$ cat src/rtl/imem_pkg.sv
`default_nettype none
// ============================================================================
// Module      : imem_pkg
// Description : Shared types, constants and helpers for the instruction-memory
//               arbiter. It holds the default memory depth, the arbiter FSM
//               state type, a request bundle type, and a helper that decides
//               whether a byte address reaches a real memory word.
// Ports       : none (package)
// Revision    : 1.0 - initial release
// ============================================================================
package imem_pkg;

    // Default instruction-memory depth in 32-bit words.
    localparam int unsigned IMEM_WORDS_DEFAULT = 1024;

    // Arbiter FSM states: ARB = normal arbitration, LOCKED = loader owns the
    // memory for a burst.
    typedef enum logic [0:0] {
        ARB    = 1'b0,
        LOCKED = 1'b1
    } arb_state_e;

    // One requester's view of an access.
    typedef struct packed {
        logic        req;
        logic        we;
        logic [31:0] addr;
        logic [31:0] wdata;
    } imem_req_t;

    // An access is legal only when it is word aligned and its word index is
    // inside the memory.
    function automatic logic addr_legal(input logic [31:0] addr,
                                        input int unsigned words);
        logic [31:0] w_word;
        w_word = {2'b00, addr[31:2]};
        return (addr[1:0] == 2'b00) && (w_word < words);
    endfunction

endpackage : imem_pkg
`default_nettype wire

$ cat src/rtl/imem_resp_reg.sv
`default_nettype none
// ============================================================================
// Module      : imem_resp_reg
// Description : Response register for one requester of the instruction-memory
//               arbiter. The cycle after a grant it pulses o_rvalid for one
//               cycle together with the captured read data (legal read), zero
//               data (legal write) or zero data plus o_err (illegal access).
//               o_rdata holds its last value while no response is pending.
// Ports       : clk         - clock
//               reset_n     - asynchronous active-low reset
//               i_gnt       - this requester is granted in the current cycle
//               i_legal     - the granted access hits a real memory word
//               i_we        - the granted access is a write
//               i_mem_rdata - combinational memory read data
//               o_rvalid    - response valid (one-cycle pulse)
//               o_rdata     - response data
//               o_err       - response error (qualified by o_rvalid)
// Revision    : 1.0 - initial release
// ============================================================================
module imem_resp_reg
    import imem_pkg::*;
(
    input  logic        clk,
    input  logic        reset_n,
    input  logic        i_gnt,
    input  logic        i_legal,
    input  logic        i_we,
    input  logic [31:0] i_mem_rdata,
    output logic        o_rvalid,
    output logic [31:0] o_rdata,
    output logic        o_err
);

    logic        r_rvalid;
    logic [31:0] r_rdata;
    logic        r_err;

    always_ff @(posedge clk or negedge reset_n) begin
        if (!reset_n) begin
            r_rvalid <= 1'b0;
            r_rdata  <= '0;
            r_err    <= 1'b0;
        end else begin
            r_rvalid <= i_gnt;
            r_err    <= i_gnt & ~i_legal;
            // Data only moves on a grant so it stays stable between responses.
            if (i_gnt) begin
                r_rdata <= (i_legal && !i_we) ? i_mem_rdata : 32'h0000_0000;
            end
        end
    end

    assign o_rvalid = r_rvalid;
    assign o_rdata  = r_rdata;
    assign o_err    = r_err;

endmodule : imem_resp_reg
`default_nettype wire

$ cat src/rtl/imem_arbiter.sv
`default_nettype none
// ============================================================================
// Module      : imem_arbiter
// Description : Shares a single-port instruction memory between the core fetch
//               port (read only) and the boot/debug loader port (read/write).
//               At most one access is granted per cycle; grants are
//               combinational. Fetch normally wins a contested cycle, but a
//               loader that has been refused STARVE_LIMIT times in a row wins
//               the next one. Boot mode serves the loader only, and a loader
//               grant with lock set keeps ownership until lock drops.
//               Responses come back one cycle after the grant.
// Ports       : clk, reset_n                       - clock, async active-low reset
//               boot_mode_i                        - serve loader only
//               fetch_req_i/addr_i                 - fetch request, byte address
//               fetch_gnt_o/rvalid_o/rdata_o/err_o - fetch grant and response
//               load_req_i/we_i/addr_i/wdata_i     - loader request
//               load_lock_i                        - loader burst ownership
//               load_gnt_o/rvalid_o/rdata_o/err_o  - loader grant and response
//               mem_req_o/we_o/addr_o/wdata_o      - memory access
//               mem_rdata_i                        - combinational memory data
// Revision    : 1.0 - initial release
// ============================================================================
module imem_arbiter
    import imem_pkg::*;
#(
    parameter int unsigned IMEM_WORDS   = IMEM_WORDS_DEFAULT,
    parameter int unsigned STARVE_LIMIT = 4,
    localparam int unsigned IMEM_AW     = $clog2(IMEM_WORDS)
) (
    input  logic               clk,
    input  logic               reset_n,
    input  logic               boot_mode_i,

    input  logic               fetch_req_i,
    input  logic [31:0]        fetch_addr_i,
    output logic               fetch_gnt_o,
    output logic               fetch_rvalid_o,
    output logic [31:0]        fetch_rdata_o,
    output logic               fetch_err_o,

    input  logic               load_req_i,
    input  logic               load_we_i,
    input  logic [31:0]        load_addr_i,
    input  logic [31:0]        load_wdata_i,
    input  logic               load_lock_i,
    output logic               load_gnt_o,
    output logic               load_rvalid_o,
    output logic [31:0]        load_rdata_o,
    output logic               load_err_o,

    output logic               mem_req_o,
    output logic               mem_we_o,
    output logic [IMEM_AW-1:0] mem_addr_o,
    output logic [31:0]        mem_wdata_o,
    input  logic [31:0]        mem_rdata_i
);

    localparam int unsigned          c_CNT_W      = $clog2(STARVE_LIMIT + 1);
    localparam logic [c_CNT_W-1:0]   c_STARVE_MAX = c_CNT_W'(STARVE_LIMIT);
    localparam logic [c_CNT_W-1:0]   c_CNT_ONE    = c_CNT_W'(1);

    arb_state_e         r_state;
    arb_state_e         w_state_nxt;
    logic [c_CNT_W-1:0] r_starve_cnt;

    imem_req_t          w_fetch_req;
    imem_req_t          w_load_req;
    imem_req_t          w_sel_req;

    logic               w_fetch_gnt;
    logic               w_load_gnt;
    logic               w_any_gnt;
    logic               w_starved;
    logic               w_sel_legal;
    logic               w_mem_req;

    // ------------------------------------------------------------------------
    // Request bundles; the fetch port can never write.
    // ------------------------------------------------------------------------
    assign w_fetch_req = '{req: fetch_req_i, we: 1'b0,
                           addr: fetch_addr_i, wdata: 32'h0000_0000};
    assign w_load_req  = '{req: load_req_i, we: load_we_i,
                           addr: load_addr_i, wdata: load_wdata_i};

    assign w_starved   = (r_starve_cnt == c_STARVE_MAX);

    // ------------------------------------------------------------------------
    // FSM state register
    // ------------------------------------------------------------------------
    always_ff @(posedge clk or negedge reset_n) begin
        if (!reset_n) begin
            r_state <= ARB;
        end else begin
            r_state <= w_state_nxt;
        end
    end

    // ------------------------------------------------------------------------
    // Grant decision and next state
    // ------------------------------------------------------------------------
    always_comb begin
        w_fetch_gnt = 1'b0;
        w_load_gnt  = 1'b0;
        w_state_nxt = r_state;

        case (r_state)
            ARB: begin
                if (boot_mode_i) begin
                    w_load_gnt = w_load_req.req;
                end else if (w_fetch_req.req && w_load_req.req) begin
                    // Fetch has priority until the loader has waited long enough.
                    if (w_starved) begin
                        w_load_gnt = 1'b1;
                    end else begin
                        w_fetch_gnt = 1'b1;
                    end
                end else begin
                    w_fetch_gnt = w_fetch_req.req;
                    w_load_gnt  = w_load_req.req;
                end

                if (w_load_gnt && load_lock_i) begin
                    w_state_nxt = LOCKED;
                end
            end

            LOCKED: begin
                // Burst ownership: loader only, boot mode irrelevant. Leaving
                // depends on lock alone, not on a request being present.
                w_load_gnt = w_load_req.req;
                if (!load_lock_i) begin
                    w_state_nxt = ARB;
                end
            end

            default: begin
                w_state_nxt = ARB;
            end
        endcase
    end

    // ------------------------------------------------------------------------
    // Starvation counter: counts refused loader cycles, saturating.
    // ------------------------------------------------------------------------
    always_ff @(posedge clk or negedge reset_n) begin
        if (!reset_n) begin
            r_starve_cnt <= '0;
        end else if (w_load_gnt) begin
            r_starve_cnt <= '0;
        end else if (load_req_i && !w_starved) begin
            r_starve_cnt <= r_starve_cnt + c_CNT_ONE;
        end
    end

    // ------------------------------------------------------------------------
    // Memory-side mux. Illegal requests are granted but never reach memory.
    // ------------------------------------------------------------------------
    assign w_sel_req   = w_load_gnt ? w_load_req : w_fetch_req;
    assign w_sel_legal = addr_legal(w_sel_req.addr, IMEM_WORDS);
    assign w_any_gnt   = w_fetch_gnt | w_load_gnt;
    assign w_mem_req   = w_any_gnt & w_sel_legal;

    assign mem_req_o   = w_mem_req;
    assign mem_we_o    = w_mem_req & w_sel_req.we;
    assign mem_addr_o  = w_sel_req.addr[IMEM_AW+1:2];
    assign mem_wdata_o = w_sel_req.wdata;

    assign fetch_gnt_o = w_fetch_gnt;
    assign load_gnt_o  = w_load_gnt;

    // ------------------------------------------------------------------------
    // Per-port response registers
    // ------------------------------------------------------------------------
    imem_resp_reg u_fetch_resp (
        .clk         (clk),
        .reset_n     (reset_n),
        .i_gnt       (w_fetch_gnt),
        .i_legal     (w_sel_legal),
        .i_we        (1'b0),
        .i_mem_rdata (mem_rdata_i),
        .o_rvalid    (fetch_rvalid_o),
        .o_rdata     (fetch_rdata_o),
        .o_err       (fetch_err_o)
    );

    imem_resp_reg u_load_resp (
        .clk         (clk),
        .reset_n     (reset_n),
        .i_gnt       (w_load_gnt),
        .i_legal     (w_sel_legal),
        .i_we        (load_we_i),
        .i_mem_rdata (mem_rdata_i),
        .o_rvalid    (load_rvalid_o),
        .o_rdata     (load_rdata_o),
        .o_err       (load_err_o)
    );

endmodule : imem_arbiter
`default_nettype wire

$ cat config.mk
export PLATFORM = ihp-sg13g2
export DESIGN_NAME = imem_arbiter
export DESIGN_NICKNAME = d
export VERILOG_FILES = /design/src/rtl/imem_pkg.sv /design/src/rtl/imem_resp_reg.sv /design/src/rtl/imem_arbiter.sv
export SDC_FILE = /design/constraint.sdc
export NUM_CORES = 1
export LEC_CHECK = 0
export ABC_AREA = 1
export CORE_MARGIN = 24
export CORE_UTILIZATION = 53
export CTS_BUF_LIST = sg13g2_buf_4 sg13g2_buf_8
export CTS_CLUSTER_SIZE = 8
export DETAILED_ROUTE_END_ITERATION = 6
export DONT_BUFFER_PORTS = 1
export PLACE_DENSITY_LB_ADDON = 0.15
export SYNTH_ARGS = -nofsm -noshare
export SYNTH_HDL_FRONTEND = slang
export SYNTH_SLANG_ARGS = --single-unit
$ cat constraint.sdc
create_clock -name clk -period 1.6 [get_ports clk]
set_input_delay 0.16 -clock clk [delete_from_list [all_inputs] [get_ports clk]]
set_output_delay 0.16 -clock clk [all_outputs]
set_load 0.03 [all_outputs]
* After elaboration in Yosys (flattened, before gate mapping)
Cells that the tools add are included.
** Storage, ports and cells
- Register bits :: 72
- Input port bits :: 135
- Output and inout bits :: 114
- Logic and storage cells :: 44
** Operators by class
- $add $sub $neg :: 1
- Magnitude comparators :: 1
- Equal/unequal tests :: 1
- Multiplexer cells :: 17
- Bitwise gates (word level) :: 7
- Reduce and logical (&&, ||, !) cells :: 9
** Operators by type and width (number)
- $mux 65 :: 1
- $mux 32 :: 2
- $lt 30x11->1 const B :: 1
- $mux 1 :: 10
- $mux 3 :: 2
- $logic_and 1x1->1 :: 5
- $and 1x1->1 :: 4
- $pmux 1 s2 :: 2
- $add 3x1->3 const B :: 1
- $eq 3x3->1 const B :: 1
- $logic_not 1->1 :: 2
- $logic_not 2->1 :: 1
- $not 1->1 :: 2
- $reduce_bool 2->1 :: 1
- $or 1x1->1 :: 1

* Depth between registers and ports, before layout
Gate-level depths: netlist of run 1.
- Depth after elaboration :: 11
- Depth in mapped cells :: 11
- Mapped depth without buffers :: 9

* By module
A second synthesis of run 1 with hierarchy kept.
** Unflattened totals
- Cell total of the unflattened synthesis :: 537
- Area, all modules :: 7459.0 um^2
** Modules (own cells, without submodules)
- imem_resp_reg :: times used 2, cells each 208, area an instance 3073.6 um^2, sequential area each 1665.6 um^2
- imem_arbiter :: times used 1, cells each 121, area an instance 1311.8 um^2, sequential area each 196.0 um^2

* Worst setup path before layout of run 1
OpenSTA, ideal clock, no wires.
- Kind :: register to output
- Start :: register r_starve_cnt[2]
- End :: output port mem_wdata_o[10]
- Arrival time :: 990 ps
- Data required time :: 1440 ps
- Slack :: 450 ps
- Cell stages (with the launch flop) :: 8
- Buffers on the path :: 3
- Path through :: dfrbpq_1 inv_1 nor3_1 o21ai_1 buf_2 buf_2 buf_1 nor2b_1
** Between the ends
- Word-level cells in the longest chain between the ends :: 7
** Ends and longest elaborated chain
- start: declaration :: RTL line imem_arbiter.sv:64 : logic [c_CNT_W-1:0] r_starve_cnt;
- start signal: assignment :: RTL line imem_arbiter.sv:151 : r_starve_cnt <= r_starve_cnt + c_CNT_ONE;
- $eq 3x3->1 :: RTL line imem_arbiter.sv:85 : assign w_starved = (r_starve_cnt == c_STARVE_MAX);
- $mux 1 :: RTL line imem_arbiter.sv:112 : if (w_starved) begin
- $mux 1 :: RTL line imem_arbiter.sv:110 : end else if (w_fetch_req.req && w_load_req.req) begin
- $mux 1 :: RTL line imem_arbiter.sv:108 : if (boot_mode_i) begin
- $mux 1 :: RTL line imem_arbiter.sv:106 : case (r_state)
- $pmux 1 s2 :: RTL line imem_arbiter.sv:106
- $mux 65 :: RTL line imem_arbiter.sv:158 : assign w_sel_req = w_load_gnt ? w_load_req : w_fetch_req;
- end: declaration :: RTL line imem_arbiter.sv:54 : output logic [31:0] mem_wdata_o,
No other way between the ends. The select of a mux whose other input is x is not followed.

* Worst setup path in the final report of run 1
- Start :: register r_starve_cnt[2]
- End :: output port mem_wdata_o[30]
Same word-level chain as after synthesis.

==> results.cfg, run 1 <==
[sta]
fanout_violations = 4
worstMarginPinSlew_ns = 0.6335
timing.final.max_slew_violations = 0
period_minus_slack_ns = 1.530
hold_violations = 0
finClkSkew_ns = 0.003471
hold_slack_ns = 0.04079
finalSetupViolations = 0
fin_crit_sh = 0.9561
achievable-frequency_mhz = 653.7
unrepaired_setup_endpoints_after_global_routing = yes
tightest_slew_margin_relative_to_the_limit = 0.7474

[worst_setup_path]
crit-reg2reg-launch = r_state
startpoint_type = register
critPathSlowestCell = sg13g2_nor2b_1
rr_worst_depth = 10
max_incr_delay_on_cp_ns = 0.24
worst-r2r-setup-slack_ns = 0.19
crit_start = r_starve_cnt[2]
worstPathCellList = inv_1, nor3_2, o21ai_1, buf_4, buf_8, buf_8, buf_8, nor2b_1
timing.critical_path.to_type = primary output
crit_path_frequent_cell = sg13g2_buf_8
critPathArrivalTime_ns = 1.37
critical_path_peak_fanout = 8
critPathKind = reg2out
worstPathRequired_ns = 1.44
timing.rr.end = u_fetch_resp.o_rdata[5]

[pwr]
worst_ir_drop_vdd_mv = 7.107
cellLeakagePower_uw = 0.2953
totalPowerFinal_uw = 4070
power.density_mw_per_mm2 = 522.2

[die]
floorplan.die.height_um = 157.5
fp.dieArea_mm2 = 0.02481
floorplan.rows = 28
floorplan.io_pins = 249
die_x_um = 157.5
fp.coreArea_mm2 = 0.01158
tap_cells = 0
initial_core_util = 0.5489

[place]
finalWeightedCongestion = 0.6056
port_buffers = 0
hpwl_mm = 14.64

[global_route]
initial_antenna_violation_count = 0
first_pass_grt_wire_length_mm = 25.42
grt.total_usage = 0.09687
grt_start_max_net_pins = 73
first_global_vias = 3092
overflow = 0

[detailed_routing]
drt_iter0_drc = 204
metal4_wirelength_um = 133
totalWireLength_mm = 18.23
wire_per_inst_um = 37.14
vias_per_instance = 5.910
detail_route.first_pass.iterations = 4
metal3RoutedLength_mm = 7.430
route.vias.total = 2902
route.detailed.drc = 0
detail-route-antenna-nets = 0
wl_metal2_mm = 10.66

[cells_and_area]
final_layout_size_suffix_gt1_frac = 0.1222
antenna_cells_inserted = 0
nFillCells = 542
final_nets = 620
synthToLayoutAreaGrowth_pct = 22.57
utilization = 0.6728

[worst_hold_path]
min_path_type = in2async

[clocking]
cts.path.max_buffers = 2
tritoncts = built
clock_sinks = 72
clkSlewWorstSetupHoldPaths_ns = 0.03
number_of_cts_inserted_buffers = 17
root_buffer = sg13g2_buf_4
htree_levels = 4
clk-insertion-delay-late_ns = 0.33

[outcome]
failed_checks = fanout limit
run_status = finished, violations left

[synth]
yosys_register_bits = 72
yosysUniqueCellTypes = 19
synth.yosys.warnings = 1
syn-instance-count = 404
synth_nets = 539
per_instance_average_area_after_synthesis_um2 = 15.74
syn_area_mm2 = 0.006358
synth_sequential_area_ratio = 0.5548

[flow_run]
maxCapViolations = 0
-- logic make-up after synthesis --
family / Yosys count / synth area share
mux: 10 / 0.02854
simple gates: 283 / 0.3556
buf+inv: 34 / 0.05308
compound gates: 4 / 0.005708
flops: 72 / 0.5548
xor+xnor: 1 / 0.002283
-- critical path, delay by kind of cell (launching register included) --
kind                   cells  cell delay, ns
AO/OA/AOI/OAI              1            0.12
buffers and inverters      5            0.39
AND/OR/NAND/NOR            2            0.32
flip-flops                 1            0.20
-- cell usage in the layout (no fill, tap or decap) --
cell / netlist / final
sg13g2_a21oi_1: 3 / 3
sg13g2_and4_2: 0 / 1
sg13g2_buf_1: 15 / 26
sg13g2_buf_16: 0 / 3
sg13g2_buf_2: 4 / 8
sg13g2_buf_4: 0 / 9
sg13g2_buf_8: 6 / 22
sg13g2_dfrbpq_1: 72 / 72
sg13g2_dlygate4sd3_1: 0 / 36
sg13g2_inv_1: 8 / 15
sg13g2_inv_2: 1 / 2
sg13g2_mux2_1: 10 / 2
sg13g2_mux2_2: 0 / 8
sg13g2_nand2_1: 143 / 143
sg13g2_nand2_2: 1 / 1
sg13g2_nand2b_1: 1 / 1
sg13g2_nand3_1: 64 / 64
sg13g2_nand3b_1: 1 / 1
sg13g2_nor2_1: 32 / 32
sg13g2_nor2b_1: 37 / 32
sg13g2_nor2b_2: 0 / 5
sg13g2_nor3_1: 3 / 2
sg13g2_nor3_2: 0 / 1
sg13g2_o21ai_1: 1 / 1
sg13g2_xnor2_1: 1 / 1
-- report_power, final --
group          internal [uW]  switching, uW
combinational            152            201
sequential              2450           12.2
clock                    767            488
total                   3370            702
-- flip-flops by register name, summed over array words and instances, names as in the netlist --
signal and count:
u_load_resp.o_err 1, r_starve_cnt 3, u_load_resp.o_rvalid 1, u_fetch_resp.o_err 1
u_load_resp.o_rdata 32, u_fetch_resp.o_rvalid 1, r_state 1, u_fetch_resp.o_rdata 32
-- metrics by stage --
stage               setup WS [ns]  TNS, ns  instance area (um2)  cells
detailed placement         0.1394        0                 6548    426
floorplan                  0.4500        0                 6358    404
global placement           0.1806        0                 6548    426
finish                    0.07021        0                 7793    491
global route             -0.04651  -0.1233                 7793    491
CTS                       0.01115        0                 7626    488
-- routing by layer --
layer | GRT usage | vias to the layer above | share of wire
Metal1 | - | 1513 | -
Metal2 | 0.2536 | 1341 | 0.58
Metal3 | 0.1463 | 46 | 0.41
Metal4 | 0 | 2 | 0.0073
Metal5 | 0 | - | 0.00038
-- worst max path at each step --
| stage | depth (start not counted) | to | slack (ns) |
|---|---|---|---|
| after floorplan | 7 | mem_wdata_o[10] | 0.45 |
| after CTS | 8 | mem_wdata_o[30] | 0.01 |
| after detailed placement | 7 | mem_addr_o[7] | 0.14 |
| final | 8 | mem_wdata_o[30] | 0.07 |
| after global placement | 9 | u_load_resp.o_rdata[10] | 0.18 |
| after global routing | 8 | mem_wdata_o[30] | -0.05 |
-- cell usage after synthesis --
master	number	share of area
sg13g2_nor3_1	3	0.0043
sg13g2_nand2b_1	1	0.0014
sg13g2_xnor2_1	1	0.0023
sg13g2_buf_1	15	0.017
sg13g2_nand2_2	1	0.0017
sg13g2_nand3_1	64	0.091
sg13g2_a21oi_1	3	0.0043
sg13g2_nand3b_1	1	0.0020
sg13g2_dfrbpq_1	72	0.55
sg13g2_inv_1	8	0.0068
sg13g2_mux2_1	10	0.029
sg13g2_buf_8	6	0.022
sg13g2_o21ai_1	1	0.0014
sg13g2_buf_2	4	0.0057
sg13g2_nor2_1	32	0.037
sg13g2_and4_1	1	0.0023
sg13g2_nor2b_1	37	0.053
sg13g2_nand2_1	143	0.16
sg13g2_inv_2	1	0.0011
-- layout make-up --
class	instances	area [um2]	share of cell area
Sequential cell	72	3527	0.4526
Multi-Input combinational cell	298	2535	0.3253
Timing Repair Buffer	87	1243	0.1595
Clock buffer	17	391.9	0.05029
Inverter	9	52.62	0.006752
Clock inverter	8	43.55	0.005588
-- what timing repair did --
action                                  4_1_cts  5_1_grt
resized for setup                            16       14
endpoints found under the setup margin       30       39
pin swaps                                     2        3
hold buffers                                 34        3
setup buffers                                 3        0
endpoints found under the hold margin       125       13
Note: power is estimated with default switching activity, not from simulation.
==> run 2: changes to the inputs <==
==> constraint.sdc (replaced) <==
create_clock -name clk -period 1.7 [get_ports clk]
set_input_delay 0.17 -clock clk [delete_from_list [all_inputs] [get_ports clk]]
set_output_delay 0.17 -clock clk [all_outputs]
set_load 0.03 [all_outputs]
==> results.cfg, run 2 (same netlist as run 1, synthesis figures left out) <==
[cells_and_area]
final_nets = 620
mostFrequentLayoutCells = sg13g2_nand2_1, sg13g2_dfrbpq_1, sg13g2_nand3_1, sg13g2_dlygate4sd3_1, sg13g2_nor2_1
final_layout_size_suffix_gt1_frac = 0.1324
register_area_mm2 = 0.003527
area_used_by_multi_input_combinational_logic_mm2 = 0.002575
synthToLayoutAreaGrowth_pct = 20.89
antenna_cells_inserted = 0
design_area_mm2 = 0.007686
utilization = 0.6635
final_common_cell = sg13g2_nand2_1
nFillCells = 576

[detailed_routing]
wire_per_inst_um = 37.62
route.detailed.drc = 0
drt_iter0_drc = 223
metal3RoutedLength_mm = 7.616
route.vias.total = 2988
wl_metal2_mm = 10.55
metal4_wirelength_um = 255
detail_route.first_pass.iterations = 4
vias_per_instance = 6.086
detail-route-antenna-nets = 0
totalWireLength_mm = 18.47

[worst_setup_path]
critPathArrivalTime_ns = 1.42
startpoint_type = register
crit_path_frequent_cell = sg13g2_buf_2
worst_path_dominant_cell_family = buffers and inverters
worstPathRequired_ns = 1.53
critPathSlowestCell = sg13g2_and4_2
critical_path_peak_fanout = 7
max_incr_delay_on_cp_ns = 0.24
worstPathCellList = inv_1, nor3_1, o21ai_1, buf_2, buf_2, inv_2, buf_4, and4_2
cp.buffers_inverters = 5
critPathKind = reg2out
timing.critical_path.to_type = primary output

[clocking]
clkSlewWorstSetupHoldPaths_ns = 0.03
htree_levels = 4
tritoncts = built
root_buffer = sg13g2_buf_4
clock_sinks = 72
cts.path.max_buffers = 2
number_of_cts_inserted_buffers = 17
clk-insertion-delay-late_ns = 0.33

[sta]
fin_crit_sh = 0.9341
unrepaired_setup_endpoints_after_global_routing = yes
tightest_slew_margin_relative_to_the_limit = 0.6936
finClkSkew_ns = 0.006751
worstMarginPinSlew_ns = 0.7683
finalSetupViolations = 0
timing.final.max_slew_violations = 0
period_minus_slack_ns = 1.588
achievable-frequency_mhz = 629.7
hold_violations = 0
fanout_violations = 4

[die]
floorplan.rows = 28
tap_cells = 0
fp.dieArea_mm2 = 0.02481
fp.coreArea_mm2 = 0.01158
die_x_um = 157.5
initial_core_util = 0.5489
floorplan.die.height_um = 157.5
floorplan.io_pins = 249

[place]
port_buffers = 0
placedInstanceArea_mm2 = 0.006418
hpwl_mm = 14.58
finalWeightedCongestion = 0.6059

[outcome]
run_status = finished, violations left
failed_checks = fanout limit

[global_route]
grt.total_usage = 0.09862
grt_start_max_net_pins = 73
first_pass_grt_wire_length_mm = 25.91
first_global_vias = 3089
overflow = 0
initial_antenna_violation_count = 0

[pwr]
worst_ir_drop_vdd_mv = 6.314
power.density_mw_per_mm2 = 497.0
cellLeakagePower_uw = 0.2917

[flow_run]
maxCapViolations = 0

[worst_hold_path]
min_path_type = in2reg
## run 2: cell count changes in the layout (fill, tap and decap cells not counted), moves of 3 or more
cell,change
sg13g2_buf_1,+3
sg13g2_nor2b_1,-11
sg13g2_nor2b_2,+11
sg13g2_buf_2,+3
sg13g2_buf_16,-3
sg13g2_buf_4,-3
## run 2: worst paths after layout
check,startpoint,slack (ns),endpoint,cells after the start
worst max-delay path,r_starve_cnt[2],0.11,mem_we_o,8
worst min-delay path,load_req_i,0.03,r_starve_cnt[0],3
worst max register to register,r_state,0.23,u_load_resp.o_rdata[26],12
worst min register to register,r_state,0.31,r_state,2
max in group asynchronous,reset_n,0.66,u_fetch_resp.o_rdata[30],1
min in group asynchronous,reset_n,0.38,u_load_resp.o_rdata[22],1
## run 2: area by class of cell
| class | count | share of cell area |
|---|---|---|
| clock inverters | 8 | 0.005666 |
| multi-input cells | 298 | 0.3350 |
| repair buffers | 87 | 0.1428 |
| clock buffers | 17 | 0.05099 |
| flip-flops and latches | 72 | 0.4589 |
| inverters | 9 | 0.006610 |
## run 2: what timing repair did
action | CTS | global route
setup buffers | 5 | 0
endpoints found under the setup margin | 30 | 76
hold endpoints to repair | 126 | 26
resized for setup | 12 | 39
pin swaps | 2 | 3
hold buffers | 34 | 4
## run 2: through the flow
stage	setup TNS (ns)	hold WS, ns	power, uW	setup WS (ns)	cells
after floorplan	0	0.2494	2499	0.5400	404
after global placement	0	0.2565	2541	0.2309	423
after detailed placement	0	0.2537	2542	0.1464	423
after CTS	0	-0.04744	3781	0.01899	487
after global routing	-0.3482	0.01601	3933	-0.04862	491
final	0	0.02714	3820	0.1120	491
## run 2: worst reg2reg max path: cells and delay by family (launching register included)
family / cells / stage delay, ns
AO/OA/AOI/OAI: 1 / 0.18
AND/OR/NAND/NOR: 5 / 0.44
buffers and inverters: 6 / 0.57
flip-flops: 1 / 0.17
## run 2: where the power goes
group | switching (uW) | internal (uW)
logic | 190 | 130
registers | 10.7 | 2300
clock network | 462 | 722
total | 663 | 3160
## run 2: layer usage
| layer | vias to the layer above | track usage | part of all wire |
|---|---|---|---|
| Metal3 | 50 | 0.1480 | 0.41 |
| Metal1 | 1516 | - | - |
| Metal4 | 2 | 0 | 0.014 |
| Metal2 | 1420 | 0.2594 | 0.57 |
| Metal5 | - | 0 | 0.0024 |
==> run 3: changes to the inputs <==
--- a/config.mk
+++ b/config.mk
@@ -12,7 +12,7 @@
 export CTS_CLUSTER_SIZE = 8
 export DETAILED_ROUTE_END_ITERATION = 6
 export DONT_BUFFER_PORTS = 1
-export PLACE_DENSITY_LB_ADDON = 0.15
+export PLACE_DENSITY_LB_ADDON = 0.25
 export SYNTH_ARGS = -nofsm -noshare
 export SYNTH_HDL_FRONTEND = slang
 export SYNTH_SLANG_ARGS = --single-unit
==> results.cfg, run 3 (same netlist as run 1, synthesis figures left out) <==
[cells_and_area]
antenna_cells_inserted = 0
final_common_cell = sg13g2_nand2_1
mostFrequentLayoutCells = sg13g2_nand2_1, sg13g2_dfrbpq_1, sg13g2_nand3_1, sg13g2_buf_1, sg13g2_dlygate4sd3_1
nFillCells = 566
final_nets = 627
synthToLayoutAreaGrowth_pct = 20.43
final_layout_size_suffix_gt1_frac = 0.1205

[die]
die_x_um = 157.5
floorplan.rows = 28
floorplan.io_pins = 249
tap_cells = 0
initial_core_util = 0.5489
fp.dieArea_mm2 = 0.02481
fp.coreArea_mm2 = 0.01158
floorplan.die.height_um = 157.5

[sta]
finalWorstSetupSlack_ns = 0.1113
worstMarginPinSlew_ns = 0.3308
finalSetupViolations = 0
hold_slack_ns = 0.01012
timing.final.max_slew_violations = 0
finClkSkew_ns = 0.002484
tightest_slew_margin_relative_to_the_limit = 0.8681
fin_crit_sh = 0.9345
hold_violations = 0
period_minus_slack_ns = 1.589
fanout_violations = 1
achievable-frequency_mhz = 629.5

[clocking]
number_of_cts_inserted_buffers = 17
tritoncts = built
clock_sinks = 72
htree_levels = 4
clkSlewWorstSetupHoldPaths_ns = 0.03
clk-insertion-delay-late_ns = 0.33
root_buffer = sg13g2_buf_4
cts.path.max_buffers = 2

[detailed_routing]
vias_per_instance = 6.000
totalWireLength_mm = 18.96
drt_iter0_drc = 144
detail-route-antenna-nets = 0
route.detailed.drc = 0
route.vias.total = 2988
metal3RoutedLength_mm = 7.917
wl_metal2_mm = 10.83
detail_route.first_pass.iterations = 4
metal4_wirelength_um = 213
wire_per_inst_um = 38.06

[worst_setup_path]
critical_path_peak_fanout = 7
critPathArrivalTime_ns = 1.42
startpoint_type = register
timing.critical_path.to_type = primary output
timing.rr.end = u_load_resp.o_rdata[31]
crit-reg2reg-launch = r_state
critPathKind = reg2out
crit_start = r_state
crit_end = mem_addr_o[4]
worst-r2r-setup-slack_ns = 0.17
worstPathRequired_ns = 1.53
rr_worst_depth = 11

[global_route]
overflow = 0
first_global_vias = 3114
initial_antenna_violation_count = 0
first_pass_grt_wire_length_mm = 25.67
grt_start_max_net_pins = 43
grt.total_usage = 0.09830

[place]
hpwl_mm = 14.68
finalWeightedCongestion = 0.5949
dp_worst_setup_slack_ns = 0.1081
port_buffers = 0

[pwr]
switching_share = 0.1770
internal_power_uw = 3149
share_comb_of_total_power = 0.082
worst_ir_drop_vdd_mv = 7.328
seq_power_share = 0.605
cellLeakagePower_uw = 0.2920
power_dissipated_by_switching_net_loads_uw = 677.3
power.density_mw_per_mm2 = 499.8
pwr-share-clk = 0.313

[worst_hold_path]
min_path_type = in2reg

[flow_run]
maxCapViolations = 0

[outcome]
failed_checks = fanout limit
run_status = finished, violations left
==> run 3: worst min-delay path by stage <==
stage                      from         endpoint  slack [ns]  depth (start not counted)
finish               load_req_i  r_starve_cnt[0]        0.01                          3
global route         load_req_i  r_starve_cnt[0]       0.008                          3
CTS                  load_req_i  r_starve_cnt[0]       0.006                          3
detailed placement  load_lock_i          r_state        0.26                          2
global placement    load_lock_i          r_state        0.26                          2
floorplan           load_lock_i          r_state        0.25                          2
==> run 3: through the flow <==
step	setup TNS (ns)	instances	instance area, um2	util	total power (uW)
floorplan	0	404	6358	-	2499
global placement	0	423	6416	0.5539	2540
detailed placement	0	423	6416	0.5539	2542
CTS	0	485	7446	0.6429	3811
global route	-0.09527	498	7657	0.6610	3938
finish	0	498	7657	0.6610	3827
==> run 3: routing by layer <==
metal,part of all wire,track usage
Metal2,0.57,0.2581
Metal3,0.42,0.1479
Metal4,0.011,0
Metal5,0,0
==> run 3: final cells by class <==
class / instances / area, um2 / share of cell area
timing repair buffer: 94 / 1061 / 0.1386
inverter: 9 / 50.80 / 0.006635
clock inverter: 8 / 43.55 / 0.005687
sequential: 72 / 3527 / 0.4607
multi-input combinational: 298 / 2582 / 0.3372
clock buffer: 17 / 391.9 / 0.05118
==> run 3: worst max-delay path, stage by stage, from the launching register on <==
cell and delay [ns]:
sg13g2_dfrbpq_1 0.17, sg13g2_inv_1 0.04, sg13g2_nand3b_1 0.16, sg13g2_o21ai_1 0.16, sg13g2_buf_4 0.16, sg13g2_buf_2 0.13, sg13g2_mux2_2 0.26
==> run 3: what timing repair did <==
item | in CTS | in global routing
hold buffers | 36 | 0
gates resized for setup | 0 | 38
pin swaps | 1 | 3
hold endpoints to repair | 108 | 0
setup endpoints to repair | 26 | 29
setup buffers | 1 | 2
==> run 3: power by group through the flow <==
stage	clock network, uW	logic [uW]	registers [uW]
finish	1200	315	2310
global route	1290	335	2310
CTS	1210	286	2320
detailed placement	0	203	2340
global placement	0	201	2340
floorplan	0	162	2340
